--- src/rtl/eth_tx_ctrl.sv ---
// eth_tx_ctrl: RMII transmit framer. On an accepted start it sends preamble/SFD,
// destination/source MAC, length/type, payload popped from an FWFT byte FIFO,
// optional zero padding and the CRC-32 FCS as LSB-first dibits, then holds the
// line idle for the inter-frame gap.
// Build option: define ETH_TX_PAD_EN to pad short payloads with zero bytes up to
// 46 bytes; without it short payloads go straight to the FCS (runt frames).

module eth_tx_ctrl #(
   parameter logic [47:0] pDEST_MAC    = 48'hFFFF_FFFF_FFFF,
   parameter logic [47:0] pSRC_MAC     = 48'h0200_0000_0001,
   parameter logic [15:0] pLEN_TYPE    = 16'hFFFF,
   parameter int          pIFG_CYCLES  = 48,
   parameter int          pMAX_PAYLOAD = 1500
) (
   input  logic        Clk,
   input  logic        Rst,
   input  logic        Tx_Start,
   input  logic [10:0] Tx_Len,
   input  logic [7:0]  Data_Byte,
   input  logic        Data_Empty,
   output logic        Data_Rd,
   output logic        Tx_En,
   output logic [1:0]  Txd,
   output logic        Busy,
   output logic        Tx_Done,
   output logic        Tx_Err
);

   typedef enum logic [3:0] {
      ST_IDLE,
      ST_PREAMBLE,
      ST_DEST_ADDR,
      ST_SRC_ADDR,
      ST_LEN_TYPE,
      ST_PAYLOAD,
`ifdef ETH_TX_PAD_EN
      ST_PAD,
`endif
      ST_FCS,
      ST_IFG
   } state_t;

   localparam logic [15:0] IFG_LAST = 16'(pIFG_CYCLES - 1);

   state_t      state;
   state_t      state_nxt;
   logic [1:0]  dibit;
   logic [10:0] byte_cnt;
   logic [10:0] tx_len;
   logic [15:0] ifg_cnt;
   logic [31:0] crc;
   logic [31:0] fcs;
   logic [7:2]  cur_hi;
   logic [7:0]  byte_src;
   logic [1:0]  out_dibit;
   logic        frame_good;
   logic        tx_err_q;
   logic        start_ok;
   logic        last_dibit;
   logic        underrun;
   logic        load_byte;
   logic        keep_count;

   // Byte-parallel reflected CRC-32 (poly 0xEDB88320), one byte LSB first
   function automatic logic [31:0] crc_next(input logic [31:0] c_in, input logic [7:0] d);
      logic [31:0] c;
      c = c_in;
      for (int i = 0; i < 8; i++) begin
         if (c[0] ^ d[i])
            c = (c >> 1) ^ 32'hEDB8_8320;
         else
            c = c >> 1;
      end
      return c;
   endfunction

   assign start_ok   = (Tx_Len != 11'd0) && (Tx_Len <= 11'(pMAX_PAYLOAD));
   assign last_dibit = (dibit == 2'd3);
   assign fcs        = ~crc;
   assign Busy       = (state != ST_IDLE);
   assign Tx_Err     = tx_err_q;

   // The first dibit of a byte comes straight from its source (the FIFO head is
   // only valid in the pop cycle); the remaining three come from the latched copy
   assign out_dibit = (dibit == 2'd0) ? byte_src[1:0] :
                      (dibit == 2'd1) ? cur_hi[3:2]   :
                      (dibit == 2'd2) ? cur_hi[5:4]   : cur_hi[7:6];

   // Select the byte that the current field sends at position byte_cnt
   always_comb begin
      byte_src = 8'h00;
      case (state)
         ST_DEST_ADDR: begin
            case (byte_cnt[2:0])
               3'd0:    byte_src = pDEST_MAC[47:40];
               3'd1:    byte_src = pDEST_MAC[39:32];
               3'd2:    byte_src = pDEST_MAC[31:24];
               3'd3:    byte_src = pDEST_MAC[23:16];
               3'd4:    byte_src = pDEST_MAC[15:8];
               default: byte_src = pDEST_MAC[7:0];
            endcase
         end
         ST_SRC_ADDR: begin
            case (byte_cnt[2:0])
               3'd0:    byte_src = pSRC_MAC[47:40];
               3'd1:    byte_src = pSRC_MAC[39:32];
               3'd2:    byte_src = pSRC_MAC[31:24];
               3'd3:    byte_src = pSRC_MAC[23:16];
               3'd4:    byte_src = pSRC_MAC[15:8];
               default: byte_src = pSRC_MAC[7:0];
            endcase
         end
         ST_LEN_TYPE: byte_src = byte_cnt[0] ? pLEN_TYPE[7:0] : pLEN_TYPE[15:8];
         ST_PAYLOAD:  byte_src = Data_Byte;
         ST_FCS: begin
            case (byte_cnt[1:0])
               2'd0:    byte_src = fcs[7:0];
               2'd1:    byte_src = fcs[15:8];
               2'd2:    byte_src = fcs[23:16];
               default: byte_src = fcs[31:24];
            endcase
         end
         default:     byte_src = 8'h00;
      endcase
   end

   // State register
   always_ff @(posedge Clk) begin
      if (Rst)
         state <= ST_IDLE;
      else
         state <= state_nxt;
   end

   // Next-state decode and RMII/FIFO outputs
   always_comb begin
      state_nxt  = state;
      Tx_En      = 1'b0;
      Txd        = 2'b00;
      Data_Rd    = 1'b0;
      Tx_Done    = 1'b0;
      underrun   = 1'b0;
      load_byte  = 1'b0;
      keep_count = 1'b0;
      case (state)
         ST_IDLE: begin
            if (Tx_Start && start_ok)
               state_nxt = ST_PREAMBLE;
         end
         ST_PREAMBLE: begin
            Tx_En = 1'b1;
            Txd   = (last_dibit && byte_cnt == 11'd7) ? 2'b11 : 2'b01;
            if (last_dibit && byte_cnt == 11'd7)
               state_nxt = ST_DEST_ADDR;
         end
         ST_DEST_ADDR: begin
            Tx_En     = 1'b1;
            Txd       = out_dibit;
            load_byte = (dibit == 2'd0);
            if (last_dibit && byte_cnt == 11'd5)
               state_nxt = ST_SRC_ADDR;
         end
         ST_SRC_ADDR: begin
            Tx_En     = 1'b1;
            Txd       = out_dibit;
            load_byte = (dibit == 2'd0);
            if (last_dibit && byte_cnt == 11'd5)
               state_nxt = ST_LEN_TYPE;
         end
         ST_LEN_TYPE: begin
            Tx_En     = 1'b1;
            Txd       = out_dibit;
            load_byte = (dibit == 2'd0);
            if (last_dibit && byte_cnt == 11'd1)
               state_nxt = ST_PAYLOAD;
         end
         ST_PAYLOAD: begin
            if (dibit == 2'd0 && Data_Empty) begin
               underrun  = 1'b1;
               state_nxt = ST_IFG;
            end else begin
               Tx_En     = 1'b1;
               Txd       = out_dibit;
               Data_Rd   = (dibit == 2'd0);
               load_byte = (dibit == 2'd0);
               if (last_dibit && byte_cnt == tx_len - 11'd1) begin
`ifdef ETH_TX_PAD_EN
                  if (tx_len < 11'd46) begin
                     state_nxt  = ST_PAD;
                     keep_count = 1'b1;
                  end else begin
                     state_nxt  = ST_FCS;
                  end
`else
                  state_nxt = ST_FCS;
`endif
               end
            end
         end
`ifdef ETH_TX_PAD_EN
         ST_PAD: begin
            Tx_En     = 1'b1;
            Txd       = out_dibit;
            load_byte = (dibit == 2'd0);
            if (last_dibit && byte_cnt == 11'd45)
               state_nxt = ST_FCS;
         end
`endif
         ST_FCS: begin
            Tx_En     = 1'b1;
            Txd       = out_dibit;
            load_byte = (dibit == 2'd0);
            if (last_dibit && byte_cnt == 11'd3)
               state_nxt = ST_IFG;
         end
         ST_IFG: begin
            if (ifg_cnt == IFG_LAST) begin
               Tx_Done   = frame_good;
               state_nxt = ST_IDLE;
            end
         end
         default: state_nxt = ST_IDLE;
      endcase
   end

   // Counters, byte latch, CRC accumulation and status flags
   always_ff @(posedge Clk) begin
      if (Rst) begin
         dibit      <= 2'd0;
         byte_cnt   <= 11'd0;
         tx_len     <= 11'd0;
         ifg_cnt    <= 16'd0;
         crc        <= 32'hFFFF_FFFF;
         cur_hi     <= 6'd0;
         frame_good <= 1'b0;
         tx_err_q   <= 1'b0;
      end else begin
         tx_err_q <= 1'b0;
         dibit    <= Tx_En ? dibit + 2'd1 : 2'd0;

         if (state == ST_IDLE && Tx_Start) begin
            if (start_ok) begin
               tx_len     <= Tx_Len;
               crc        <= 32'hFFFF_FFFF;
               byte_cnt   <= 11'd0;
               frame_good <= 1'b0;
            end else begin
               tx_err_q   <= 1'b1;
            end
         end

         if (underrun)
            tx_err_q <= 1'b1;

         // FCS bytes are read out of the CRC, so it must stay frozen while they go out
         if (load_byte) begin
            cur_hi <= byte_src[7:2];
            if (state != ST_FCS)
               crc <= crc_next(crc, byte_src);
         end

         // Padding continues the payload byte count so it can stop at byte 45
         if (Tx_En && last_dibit) begin
            if (state_nxt != state && !keep_count)
               byte_cnt <= 11'd0;
            else
               byte_cnt <= byte_cnt + 11'd1;
         end

         // An underrun cycle already has the line idle, so it counts as the first gap cycle
         if (state == ST_IFG)
            ifg_cnt <= ifg_cnt + 16'd1;
         else if (underrun)
            ifg_cnt <= 16'd1;
         else
            ifg_cnt <= 16'd0;

         if (state == ST_FCS && state_nxt == ST_IFG)
            frame_good <= 1'b1;
      end
   end

endmodule

--- config.mk ---
export PLATFORM = ihp-sg13g2
export DESIGN_NAME = eth_tx_ctrl
export DESIGN_NICKNAME = d
export VERILOG_FILES = /design/src/rtl/eth_tx_ctrl.sv
export SDC_FILE = /design/constraint.sdc
export NUM_CORES = 1
export LEC_CHECK = 0
export BUFFER_PORTS_ARGS = -buffer_cell sg13g2_buf_2
export CELL_PAD_IN_SITES_DETAIL_PLACEMENT = 1
export CELL_PAD_IN_SITES_GLOBAL_PLACEMENT = 1
export CORE_MARGIN = 17
export CORE_UTILIZATION = 48
export CTS_BUF_LIST = sg13g2_buf_2
export DETAILED_ROUTE_END_ITERATION = 12
export PLACE_DENSITY = 0.88
export SYNTH_ARGS = -nofsm -noshare
export SYNTH_HDL_FRONTEND = slang
export SYNTH_SLANG_ARGS = --single-unit
export TNS_END_PERCENT = 10
--- constraint.sdc ---
create_clock -name Clk -period 6 [get_ports Clk]
set_clock_uncertainty 0.05 [all_clocks]
set_input_delay 1.2 -clock Clk [delete_from_list [all_inputs] [get_ports Clk]]
set_output_delay 1.2 -clock Clk [all_outputs]
set_load 0.005 [all_outputs]
==> impl_metrics.csv, run 1 <==
group,metric,value,unit
clock_network,postCtsSetupBuffers,0,
clock_network,htreeDepth,4,
setup_path,crit_buf_inv,2,
grt,busiest_layer,"Metal2",
timing,fin_ws,2.73,ns
grt,antenna_found_initial,0,
grt,grt_pass1_vias,4932,
hold_path,holdPathStages,2,
drt,firstDrtPassIters,4,
timing,slew_headroom,0.769,
timing,timing.final.crit_share,0.545,
timing,tightest_slew,0.579,ns
setup_path,cp-start-kind,"primary input",
setup_path,critPathMaxFanout,2,
clock_network,clk_path_buf_depth,2,
clock_network,root_buffer,"buf_2",
placed_design,portBuffers,29,
run_status,outcome,"complete, but fails checks",
setup_path,slowest_stage,"mux4_1",
grt,grt_max_degree,17,
final_layout,areaGrowthSynthToFinish,8.85,%
logic_synthesis,synthCells,642,
setup_path,critical_path_depth,9,
placed_design,place_congestion,0.480,
final_layout,drive_above_1_share,0.0686,
logic_synthesis,synth_cell_type_count,36,
final_layout,fin_cells,773,
drt,num_vias,4641,
clock_network,clock_sinks,83,
timing,tns,0,ns
logic_synthesis,synthFlopType,"dfrbpq_1",
floorplanning,taps,0,
clock_network,cts-hold-fix-buffers,0,
setup_path,crit_family,"simple AND/OR/NAND/NOR gates",
pwr,leakagePower,536,nW
floorplanning,die_y,178,um
grt,grt_pass1_wl,32300,um
run,max_cap_viol_count,0,
setup_path,path_class,"in2out",
drt,postRouteAntennaNets,0,
pwr,power_density,91.3,nW/um^2
floorplanning,pin_count,30,
pwr,power,988,uW
final_layout,regArea,4070,um^2
timing,period_needed,3.27,ns
grt,overflow,0,
floorplanning,row_count,37,
placed_design,dp_hpwl,15800,um
logic_synthesis,synth.cell_area,9940,um^2
clock_network,clk_pin_slew,0.07,ns
drt,drt_wl_total,19900,um
setup_path,reg2reg_depth,10,
setup_path,worstPathArrival,2.02,ns
timing,max_freq,0.306,GHz
hold_path,min_path_type,"reg2reg",
grt,grt_use_total,0.0882,
logic_synthesis,ys_seq_area_frac,0.409,
final_layout,num_antenna_cells,0,
setup_path,cp-end-kind,"output port",
timing,hold_viol,0,
timing,drv_fanout,1,
pwr,peakVddDrop,1.01,mV
drt,drc,0,
final_layout,fin_nets,785,
floorplanning,die_w,178,um
floorplanning,coreArea,20100,um^2
grt,gr-usage-metal4,0.00256,
floorplanning,start_util,0.495,
clock_network,clk_latency,0.35,ns
placed_design,placed_cells,743,
final_layout,fillers,1428,
run_status,violations,"max-fanout violations",
final_layout,multi_input_area,5180,um^2
clock_network,numCtsBuffers,17,
timing,slew_violations,0,
clock_network,cts_tree,"built",
drt,via_per_inst,6.00,
timing,setup_viol,0,
placed_design,place_ws,2.75,ns
drt,drt_iter0_drc,272,
timing,rsz0062_at_grt,"false",
grt,grtUsagemetal2,0.235,
setup_path,crit_required,4.75,ns
clock_network,cts_resized,0,
grt,grtUsagemetal3,0.128,
logic_synthesis,ys_seq_elements,83,
drt,drt-wirelength-per-cell,25.8,um
logic_synthesis,syn_area_per_cell,15.5,um^2
logic_synthesis,synth_warnings,1,
floorplanning,die_area,31600,um^2
setup_path,path_cells,"buf_2 -> nor2b_1 -> nor2_1 -> o21ai_1 -> o21ai_1 -> mux4_1 -> nand2_1 -> nand2_1 -> buf_2",
setup_path,max_stage_delay,0.19,ns
## where the power goes
group	internal [mW]	switching [mW]	total, mW
registers	0.718	0.00544	0.723
logic	0.0276	0.0446	0.0723
clock network	0.0619	0.130	0.193
## synthesized netlist by cell type (6+ instances only)
cell	number	area, um^2
a21oi_1	27	245
nor3_1	17	154
nand2_1	58	421
nor2_1	65	472
nand4_1	12	131
o21ai_1	25	227
buf_1	33	240
nor4_1	15	163
dfrbpq_1	83	4070
xnor2_1	74	1070
nand2b_1	13	118
a22oi_1	39	423
inv_1	40	218
or2_1	21	191
nor2b_1	11	99.8
mux4_1	9	343
and2_1	10	90.7
nand3_1	12	109
a21o_1	6	76.2
xor2_1	29	421
## logic make-up (layout without fill, tap and decap cells)
logic type | count (synthesis) | count (layout) | share of synthesized area
compound gates | 101 | 101 | 0.104
xor+xnor | 103 | 103 | 0.150
simple gates | 255 | 255 | 0.226
other cells | 1 | 83 | 0.000730
flops | 83 | 83 | 0.409
buf+inv | 86 | 135 | 0.0686
mux | 13 | 13 | 0.0418
## worst min-delay path, cell delays in order (launching register included)
cell and delay (ns):
dfrbpq_1 0.21, inv_1 0.04, a22oi_1 0.05
## flip-flops by register name (all words and copies together), names as in the netlist
name,flops
crc,32
ifg_cnt,16
byte_cnt,11
tx_len,11
cur_hi,6
state,3
dibit,2
Tx_Err,1
frame_good,1
## stage by stage
stage / utilization / hold WS [ns] / area (um^2)
3_5_place_dp: 0.528 / 0.272 / 10600
6_report: 0.539 / 0.288 / 10800
5_1_grt: 0.539 / 0.307 / 10800
2_1_floorplan: - / 0.243 / 10500
3_3_place_gp: 0.528 / 0.264 / 10600
4_1_cts: 0.539 / 0.290 / 10800
## final cells by class
cell class,instances,area share
Clock buffer,17,0.0143
Clock inverter,13,0.00654
Inverter,41,0.0208
Multi-Input combinational cell,472,0.479
Sequential cell,83,0.376
Tie cell,83,0.0557
Timing Repair Buffer,64,0.0478
## layer usage
metal | share of wire | routed length [um]
Metal5 | 0 | 0
Metal2 | 0.56 | 11200
Metal4 | 0.037 | 736
Metal3 | 0.40 | 7960
## worst paths after layout
check / slack, ns / end / start
setup / recovery: 2.73 / Txd[1] / Data_Byte[1]
hold / removal: 0.29 / crc[18]$_SDFF_PP1_ / crc[18]$_SDFF_PP1_
setup reg to reg: 3.09 / crc[26]$_SDFF_PP1_ / byte_cnt[1]$_SDFFE_PP0P_
hold reg to reg: 0.29 / crc[18]$_SDFF_PP1_ / crc[18]$_SDFF_PP1_
## placed cells by master, fill, tap and decap left out, types with 2 or more instances in the layout
cell type	instances
a21o_1	6
a21oi_1	27
a221oi_1	3
a22oi_1	39
and2_1	10
and3_1	5
and4_1	3
buf_1	35
buf_2	46
dfrbpq_1	83
inv_1	53
mux2_1	4
mux4_1	9
nand2_1	58
nand2b_1	13
nand3_1	12
nand4_1	12
nor2_1	65
nor2_2	3
nor2b_1	11
nor3_1	17
nor4_1	15
nor4_2	2
o21ai_1	25
or2_1	21
or3_1	2
or4_1	5
tiehi	83
xnor2_1	74
xor2_1	29
Power figures use the tool's default switching activity.
==> run 2, diff against run 1 <==
--- a/config.mk
+++ b/config.mk
@@ -5,6 +5,7 @@
 export SDC_FILE = /design/constraint.sdc
 export NUM_CORES = 1
 export LEC_CHECK = 0
+export ABC_AREA = 1
 export BUFFER_PORTS_ARGS = -buffer_cell sg13g2_buf_2
 export CELL_PAD_IN_SITES_DETAIL_PLACEMENT = 1
 export CELL_PAD_IN_SITES_GLOBAL_PLACEMENT = 1
@@ -12,7 +13,7 @@
 export CORE_UTILIZATION = 48
 export CTS_BUF_LIST = sg13g2_buf_2
 export DETAILED_ROUTE_END_ITERATION = 12
-export PLACE_DENSITY = 0.88
+export PLACE_DENSITY = 0.9
 export SYNTH_ARGS = -nofsm -noshare
 export SYNTH_HDL_FRONTEND = slang
 export SYNTH_SLANG_ARGS = --single-unit
==> constraint.sdc (replaced) <==
create_clock -name Clk -period 3.3 [get_ports Clk]
set_clock_uncertainty 0.05 [all_clocks]
set_input_delay 0.66 -clock Clk [delete_from_list [all_inputs] [get_ports Clk]]
set_output_delay 0.66 -clock Clk [all_outputs]
set_load 0.005 [all_outputs]
==> impl_metrics.csv, run 2 <==
group,metric,value,unit
setup_path,slowest_stage,"dfrbpq_1",
grt,grt_pass1_wl,36400,um
hold_path,min_path_type,"reg2reg",
pwr,power.internal,1.46,mW
logic_synthesis,synth.area.top_cells,"dfrbpq_1 (40%), nand2_1 (12%), xnor2_1 (8.6%)",
drt,wl_metal2,12300,um
drt,num_vias,5418,
pwr,leakagePower,500,nW
pwr,seqPwrFrac,0.731,
floorplanning,die_area,32000,um^2
final_layout,drive_above_1_share,0.0772,
clock_network,clock_sinks,83,
drt,drc,0,
drt,wl_metal4,1160,um
pwr,p_comb_frac,0.070,
final_layout,final_cell_mix,"nand2_1 (161), inv_1 (106), dfrbpq_1 (83), tiehi (83), nor2_1 (68)",
timing,hold_viol,0,
final_layout,largestRegisters,"crc x32, ifg_cnt x16",
setup_path,crit_required,2.59,ns
placed_design,dp_hpwl,18500,um
setup_path,cp-endpoint,"Txd[0]",
drt,drt_iter0_drc,291,
drt,drt-wirelength-per-cell,24.9,um
setup_path,r2r_start,"state[1]$_SDFF_PP0_",
timing,timing.final.crit_share,0.748,
final_layout,regMostFlops,"crc",
setup_path,worst_r2r_endpoint,"crc[18]$_SDFF_PP1_",
logic_synthesis,synth_warnings,1,
timing,slew_violations,0,
logic_synthesis,synth_most_common_cell,"nand2_1",
setup_path,critPathMaxFanout,7,
clock_network,cts_resized,0,
setup_path,worstPathArrival,1.76,ns
logic_synthesis,synthTopCellsByCount,"nand2_1 (161), inv_1 (93), dfrbpq_1 (83), nor2_1 (68), a21oi_1 (66)",
clock_network,cts-hold-fix-buffers,0,
pwr,p_clk_frac,0.199,
setup_path,cp-end-kind,"output port",
floorplanning,die_w,179,um
floorplanning,coreArea,20200,um^2
clock_network,clk_path_buf_depth,2,
setup_path,cp-start-kind,"flip-flop",
final_layout,fin_nets,932,
clock_network,numCtsBuffers,17,
setup_path,path_cells,"nor2_2 -> buf_1 -> inv_2 -> nor2_1 -> inv_1 -> nand4_1 -> nor2_1 -> a21oi_1 -> buf_2",
timing,tightest_slew,0.447,ns
clock_network,htreeDepth,4,
setup_path,ff2ff_setup_slack,0.89,ns
timing,slew_headroom,0.822,
setup_path,critPathLaunch,"state[1]$_SDFF_PP0_",
grt,grt_pass1_vias,5546,
timing,tns,0,ns
logic_synthesis,synthFlopType,"dfrbpq_1",
setup_path,reg2reg_depth,12,
pwr,sw_frac_of_total,0.189,
setup_path,path_class,"reg2out",
drt,via_per_inst,5.89,
setup_path,max_stage_delay,0.33,ns
drt,postRouteAntennaNets,0,
timing,period_needed,2.47,ns
logic_synthesis,synth.cell_area,10100,um^2
logic_synthesis,ys_seq_elements,83,
logic_synthesis,ys_seq_area_frac,0.403,
grt,overflow,0,
timing,max_freq,0.405,GHz
timing,rsz0062_at_grt,"false",
drt,drt_wl_total,22900,um
final_layout,num_antenna_cells,0,
pwr,peakVddDrop,2.22,mV
timing,setup_viol,0,
clock_network,cts_tree,"built",
run_status,outcome,"complete, but fails checks",
floorplanning,pin_count,30,
clock_network,root_buffer,"buf_2",
logic_synthesis,synth_top_area_cell,"dfrbpq_1",
run,max_cap_viol_count,0,
logic_synthesis,synthCells,775,
floorplanning,row_count,37,
logic_synthesis,synth_cell_type_count,31,
grt,antenna_found_initial,0,
logic_synthesis,synth_top_area_frac,0.403,
floorplanning,die_y,179,um
drt,wl_metal3,9390,um
placed_design,place_congestion,0.479,
pwr,p_switching,340,uW
timing,drv_fanout,1,
pwr,power_density,162,nW/um^2
placed_design,portBuffers,29,
drt,top_layer,"Metal4",
clock_network,postCtsSetupBuffers,0,
clock_network,clk_pin_slew,0.08,ns
final_layout,finish.utilization,0.551,
setup_path,cp_common_cell,"nor2_1",
setup_path,crit_buf_inv,4,
final_layout,mostFrequentLayoutCell,"nand2_1",
drt,firstDrtPassIters,4,
pwr,power,1.80,mW
logic_synthesis,syn_area_per_cell,13.0,um^2
floorplanning,start_util,0.499,
grt,grt_max_degree,17,
final_layout,areaGrowthSynthToFinish,10.3,%
hold_path,min_from,"dibit[0]$_SDFF_PP0_",
setup_path,crit_family,"simple AND/OR/NAND/NOR gates",
final_layout,largest_reg_flops,32,
setup_path,critical_path_depth,9,
floorplanning,taps,0,
grt,grt_use_total,0.0990,
clock_network,clk_latency,0.36,ns
run_status,violations,"max-fanout violations",
==> run 2: cell types whose count changed after synthesis, moves of 12 or more <==
| cell | previous run | this run |
|---|---|---|
| xor2_1 | 29 | 5 |
| nand2_1 | 58 | 161 |
| nor3_1 | 17 | 29 |
| buf_1 | 33 | 20 |
| or2_1 | 21 | 3 |
| a21oi_1 | 27 | 66 |
| xnor2_1 | 74 | 60 |
| a22oi_1 | 39 | 13 |
| inv_1 | 40 | 93 |
| nand3_1 | 12 | 35 |
| o21ai_1 | 25 | 61 |
==> run 2: cell families after synthesis <==
family                    count (synthesis)  share of synthesized area
AOI/OAI and AO/OA                       144                      0.134
xor gates and xnor gates                 65                     0.0936
buffers and inverters                   126                     0.0823
DFF                                      83                      0.403
other                                     1                   0.000720
and+or+nand+nor                         356                      0.287
==> run 2: per-layer routing <==
layer	track usage	vias to the layer above
Metal1	-	2744
Metal2	0.263	2497
Metal3	0.144	177
Metal4	0.00253	0
Metal5	0	-
==> run 2: cell type report <==
type	count	area, um^2
Timing Repair Buffer	59	481
Tie cell	83	602
Multi-Input combinational cell	565	5180
Clock inverter	13	70.8
Fill cell	1545	9080
Inverter	100	572
Sequential cell	83	4070
Clock buffer	17	154
==> run 2: worst register-to-register path, delay by kind of cell, from the launching register on <==
family                    cells  stage delay [ns]
AOI/OAI and AO/OA             2             0.25
xor gates and xnor gates      3             0.95
buffers and inverters         2             0.15
DFF                           1             0.33
and+or+nand+nor               5             0.56
==> run 2: worst min path at each step <==
stage	endpoint	cells after the start	slack (ns)
5_1_grt	dibit[0]$_SDFF_PP0_	1	0.29
3_3_place_gp	dibit[0]$_SDFF_PP0_	1	0.25
6_report	dibit[0]$_SDFF_PP0_	1	0.27
3_5_place_dp	dibit[0]$_SDFF_PP0_	1	0.25
4_1_cts	dibit[0]$_SDFF_PP0_	1	0.27
2_1_floorplan	dibit[0]$_SDFF_PP0_	1	0.22
==> run 2: power groups by stage <==
| stage | registers [mW] | clock network [mW] | logic, mW |
|---|---|---|---|
| final | 1.31 | 0.358 | 0.127 |
| after global routing | 1.31 | 0.403 | 0.143 |
| after CTS | 1.31 | 0.365 | 0.124 |
| after detailed placement | 1.34 | 0 | 0.123 |
| after global placement | 1.34 | 0 | 0.118 |
| after floorplan | 1.34 | 0 | 0.0837 |
==> run 2: per-stage QoR <==
step / setup slack [ns] / hold WS, ns / instances / instance area (um^2)
after global placement: 0.725 / 0.246 / 890 / 10900
after global routing: 0.547 / 0.288 / 920 / 11100
after detailed placement: 0.645 / 0.251 / 890 / 10900
final: 0.832 / 0.265 / 920 / 11100
after CTS: 0.779 / 0.273 / 920 / 11100
after floorplan: 1.33 / 0.219 / 857 / 10700
==> run 3, diff against run 2 <==
--- a/config.mk
+++ b/config.mk
@@ -5,7 +5,7 @@
 export SDC_FILE = /design/constraint.sdc
 export NUM_CORES = 1
 export LEC_CHECK = 0
-export ABC_AREA = 1
+export ABC_AREA = 0
 export BUFFER_PORTS_ARGS = -buffer_cell sg13g2_buf_2
 export CELL_PAD_IN_SITES_DETAIL_PLACEMENT = 1
 export CELL_PAD_IN_SITES_GLOBAL_PLACEMENT = 1
@@ -13,7 +13,7 @@
 export CORE_UTILIZATION = 48
 export CTS_BUF_LIST = sg13g2_buf_2
 export DETAILED_ROUTE_END_ITERATION = 12
-export PLACE_DENSITY = 0.9
+export PLACE_DENSITY = 0.88
 export SYNTH_ARGS = -nofsm -noshare
 export SYNTH_HDL_FRONTEND = slang
 export SYNTH_SLANG_ARGS = --single-unit
==> constraint.sdc (replaced) <==
create_clock -name Clk -period 2.4 [get_ports Clk]
set_clock_uncertainty 0.05 [all_clocks]
set_input_delay 0.48 -clock Clk [delete_from_list [all_inputs] [get_ports Clk]]
set_output_delay 0.48 -clock Clk [all_outputs]
set_load 0.005 [all_outputs]
==> impl_metrics.csv, run 3 (same netlist as run 1, synthesis figures left out) <==
group,metric,value,unit
final_layout,regMostFlops,"crc",
floorplanning,die_w,178,um
run,max_cap_viol_count,0,
setup_path,max_stage_delay,0.30,ns
clock_network,root_buffer,"buf_2",
floorplanning,die_y,178,um
placed_design,placed_cell_area,10700,um^2
drt,firstDrtPassIters,4,
setup_path,crit_required,1.87,ns
drt,drc,0,
final_layout,num_antenna_cells,0,
drt,drt_iter0_drc,341,
grt,gr-usage-metal4,0.00142,
final_layout,finish.utilization,0.546,
floorplanning,coreArea,20100,um^2
timing,rsz0062_at_grt,"false",
hold_path,holdPathStages,2,
clock_network,cts_tree,"built",
timing,tightest_slew,0.423,ns
drt,wl_metal3,8110,um
grt,busiest_layer,"Metal2",
setup_path,worst_r2r_endpoint,"crc[26]$_SDFF_PP1_",
floorplanning,die_area,31600,um^2
final_layout,areaGrowthSynthToFinish,10.4,%
final_layout,fin_cells,790,
clock_network,clk_pin_slew,0.08,ns
clock_network,cts-hold-fix-buffers,0,
grt,grtUsagemetal2,0.244,
final_layout,largest_reg_flops,32,
drt,postRouteAntennaNets,0,
setup_path,cp-end-kind,"output port",
floorplanning,start_util,0.495,
setup_path,critPathMaxFanout,8,
clock_network,clk_latency,0.36,ns
placed_design,place_ws,0.162,ns
setup_path,path_class,"reg2out",
timing,drv_fanout,1,
pwr,power_density,225,nW/um^2
final_layout,fillers,1427,
timing,hold_viol,0,
timing,whs,0.238,ns
grt,grt_max_degree,17,
drt,drt-wirelength-per-cell,25.9,um
pwr,leakagePower,524,nW
setup_path,worstPathArrival,1.69,ns
placed_design,portBuffers,29,
grt,grt_pass1_wl,32700,um
final_layout,fin_nets,802,
final_layout,final_area,11000,um^2
grt,antenna_found_initial,0,
hold_path,min_path_type,"in2reg",
drt,via_per_inst,6.00,
timing,setup_viol,0,
timing,slew_violations,0,
timing,timing.final.crit_share,0.924,
timing,tns,0,ns
drt,wl_metal4,706,um
setup_path,path_cells,"buf_2 -> nor2b_1 -> nor2_1 -> o21ai_1 -> o21ai_1 -> mux4_1 -> nand2_1 -> nand2_1 -> buf_2",
drt,drt_wl_total,20500,um
final_layout,regArea,4070,um^2
hold_path,min_from,"Rst",
clock_network,clk_path_buf_depth,2,
timing,period_needed,2.22,ns
setup_path,reg2reg_depth,9,
timing,max_freq,0.451,GHz
final_layout,largestRegisters,"crc x32, ifg_cnt x16",
clock_network,numCtsBuffers,17,
pwr,power,2.47,mW
final_layout,drive_above_1_share,0.0747,
final_layout,final_cell_mix,"tiehi (83), dfrbpq_1 (82), xnor2_1 (74), nor2_1 (65), nand2_1 (58)",
setup_path,ff2ff_setup_slack,0.23,ns
final_layout,mostFrequentLayoutCell,"tiehi",
drt,wl_metal2,11700,um
clock_network,htreeDepth,4,
run_status,violations,"max-fanout violations",
setup_path,slowest_stage,"dfrbpq_1",
grt,overflow,0,
setup_path,r2r_start,"byte_cnt[1]$_SDFFE_PP0P_",
setup_path,cp-start-kind,"flip-flop",
floorplanning,pin_count,30,
final_layout,multi_input_area,5180,um^2
clock_network,clock_sinks,83,
timing,slew_headroom,0.831,
run_status,outcome,"complete, but fails checks",
placed_design,place_congestion,0.490,
placed_design,dp_hpwl,16400,um
hold_path,holdPathEnd,"tx_len[0]$_SDFFE_PP0P_",
placed_design,placed_cells,756,
floorplanning,row_count,37,
pwr,peakVddDrop,4.94,mV
floorplanning,taps,0,
grt,grt_use_total,0.0901,
grt,grt_pass1_vias,4969,
grt,grtUsagemetal3,0.128,
drt,num_vias,4742,
timing,fin_ws,0.183,ns
==> run 3: cell types whose count changed in the layout (fill, tap and decap cells not counted), sizes merged, moves of 18 or more <==
cell / before / now
or2: 3 / 21
o21ai: 61 / 25
a22oi: 13 / 39
a21oi: 66 / 28
inv: 113 / 54
xor2: 5 / 29
nand2: 170 / 58
buf: 76 / 98
nand3: 35 / 12
==> run 3: timing repair <==
| item | CTS | global route |
|---|---|---|
| setup buffers | 0 | 4 |
| endpoints found under the setup margin | 0 | 4 |
| resized for setup | 0 | 2 |
==> run 3: area by class of cell <==
| cell class | instances | share of cell area |
|---|---|---|
| tie | 83 | 0.0549 |
| timing repair buffer | 81 | 0.0605 |
| clock inverter | 13 | 0.00645 |
| multi-input combinational | 472 | 0.473 |
| inverter | 41 | 0.0205 |
| clock buffer | 17 | 0.0141 |
| sequential | 83 | 0.371 |
==> run 3: report_power, final <==
group	internal, mW	switching [mW]
Combinational	0.0702	0.109
Clock	0.155	0.327
Sequential	1.79	0.0159
Total	2.02	0.452
==> run 3: worst max-delay path: cells and delay by family (launching register included) <==
| family | cells | cell delay, ns |
|---|---|---|
| flip-flops | 1 | 0.30 |
| buffers and inverters | 2 | 0.28 |
| AND/OR/NAND/NOR | 4 | 0.35 |
| AO/OA/AOI/OAI | 2 | 0.22 |
| multiplexers | 1 | 0.19 |
==> run 3: how the worst max path moves through the flow <==
stage / start / end / slack, ns / cells past startpoint
after CTS: state[0]$_SDFF_PP0_ / Txd[1] / 0.09 / 9
after floorplan: byte_cnt[1]$_SDFFE_PP0P_ / crc[26]$_SDFF_PP1_ / 0.51 / 10
after global routing: state[0]$_SDFF_PP0_ / Txd[1] / 0.004 / 9
after global placement: byte_cnt[1]$_SDFFE_PP0P_ / crc[17]$_SDFF_PP1_ / 0.33 / 10
final: state[0]$_SDFF_PP0_ / Txd[1] / 0.18 / 9
after detailed placement: byte_cnt[1]$_SDFFE_PP0P_ / crc[18]$_SDFF_PP1_ / 0.16 / 9
==> run 3: routing by layer <==
layer	share of wire	vias to the layer above
Metal5	0	-
Metal4	0.034	0
Metal3	0.40	116
Metal2	0.57	2187
Metal1	-	2439
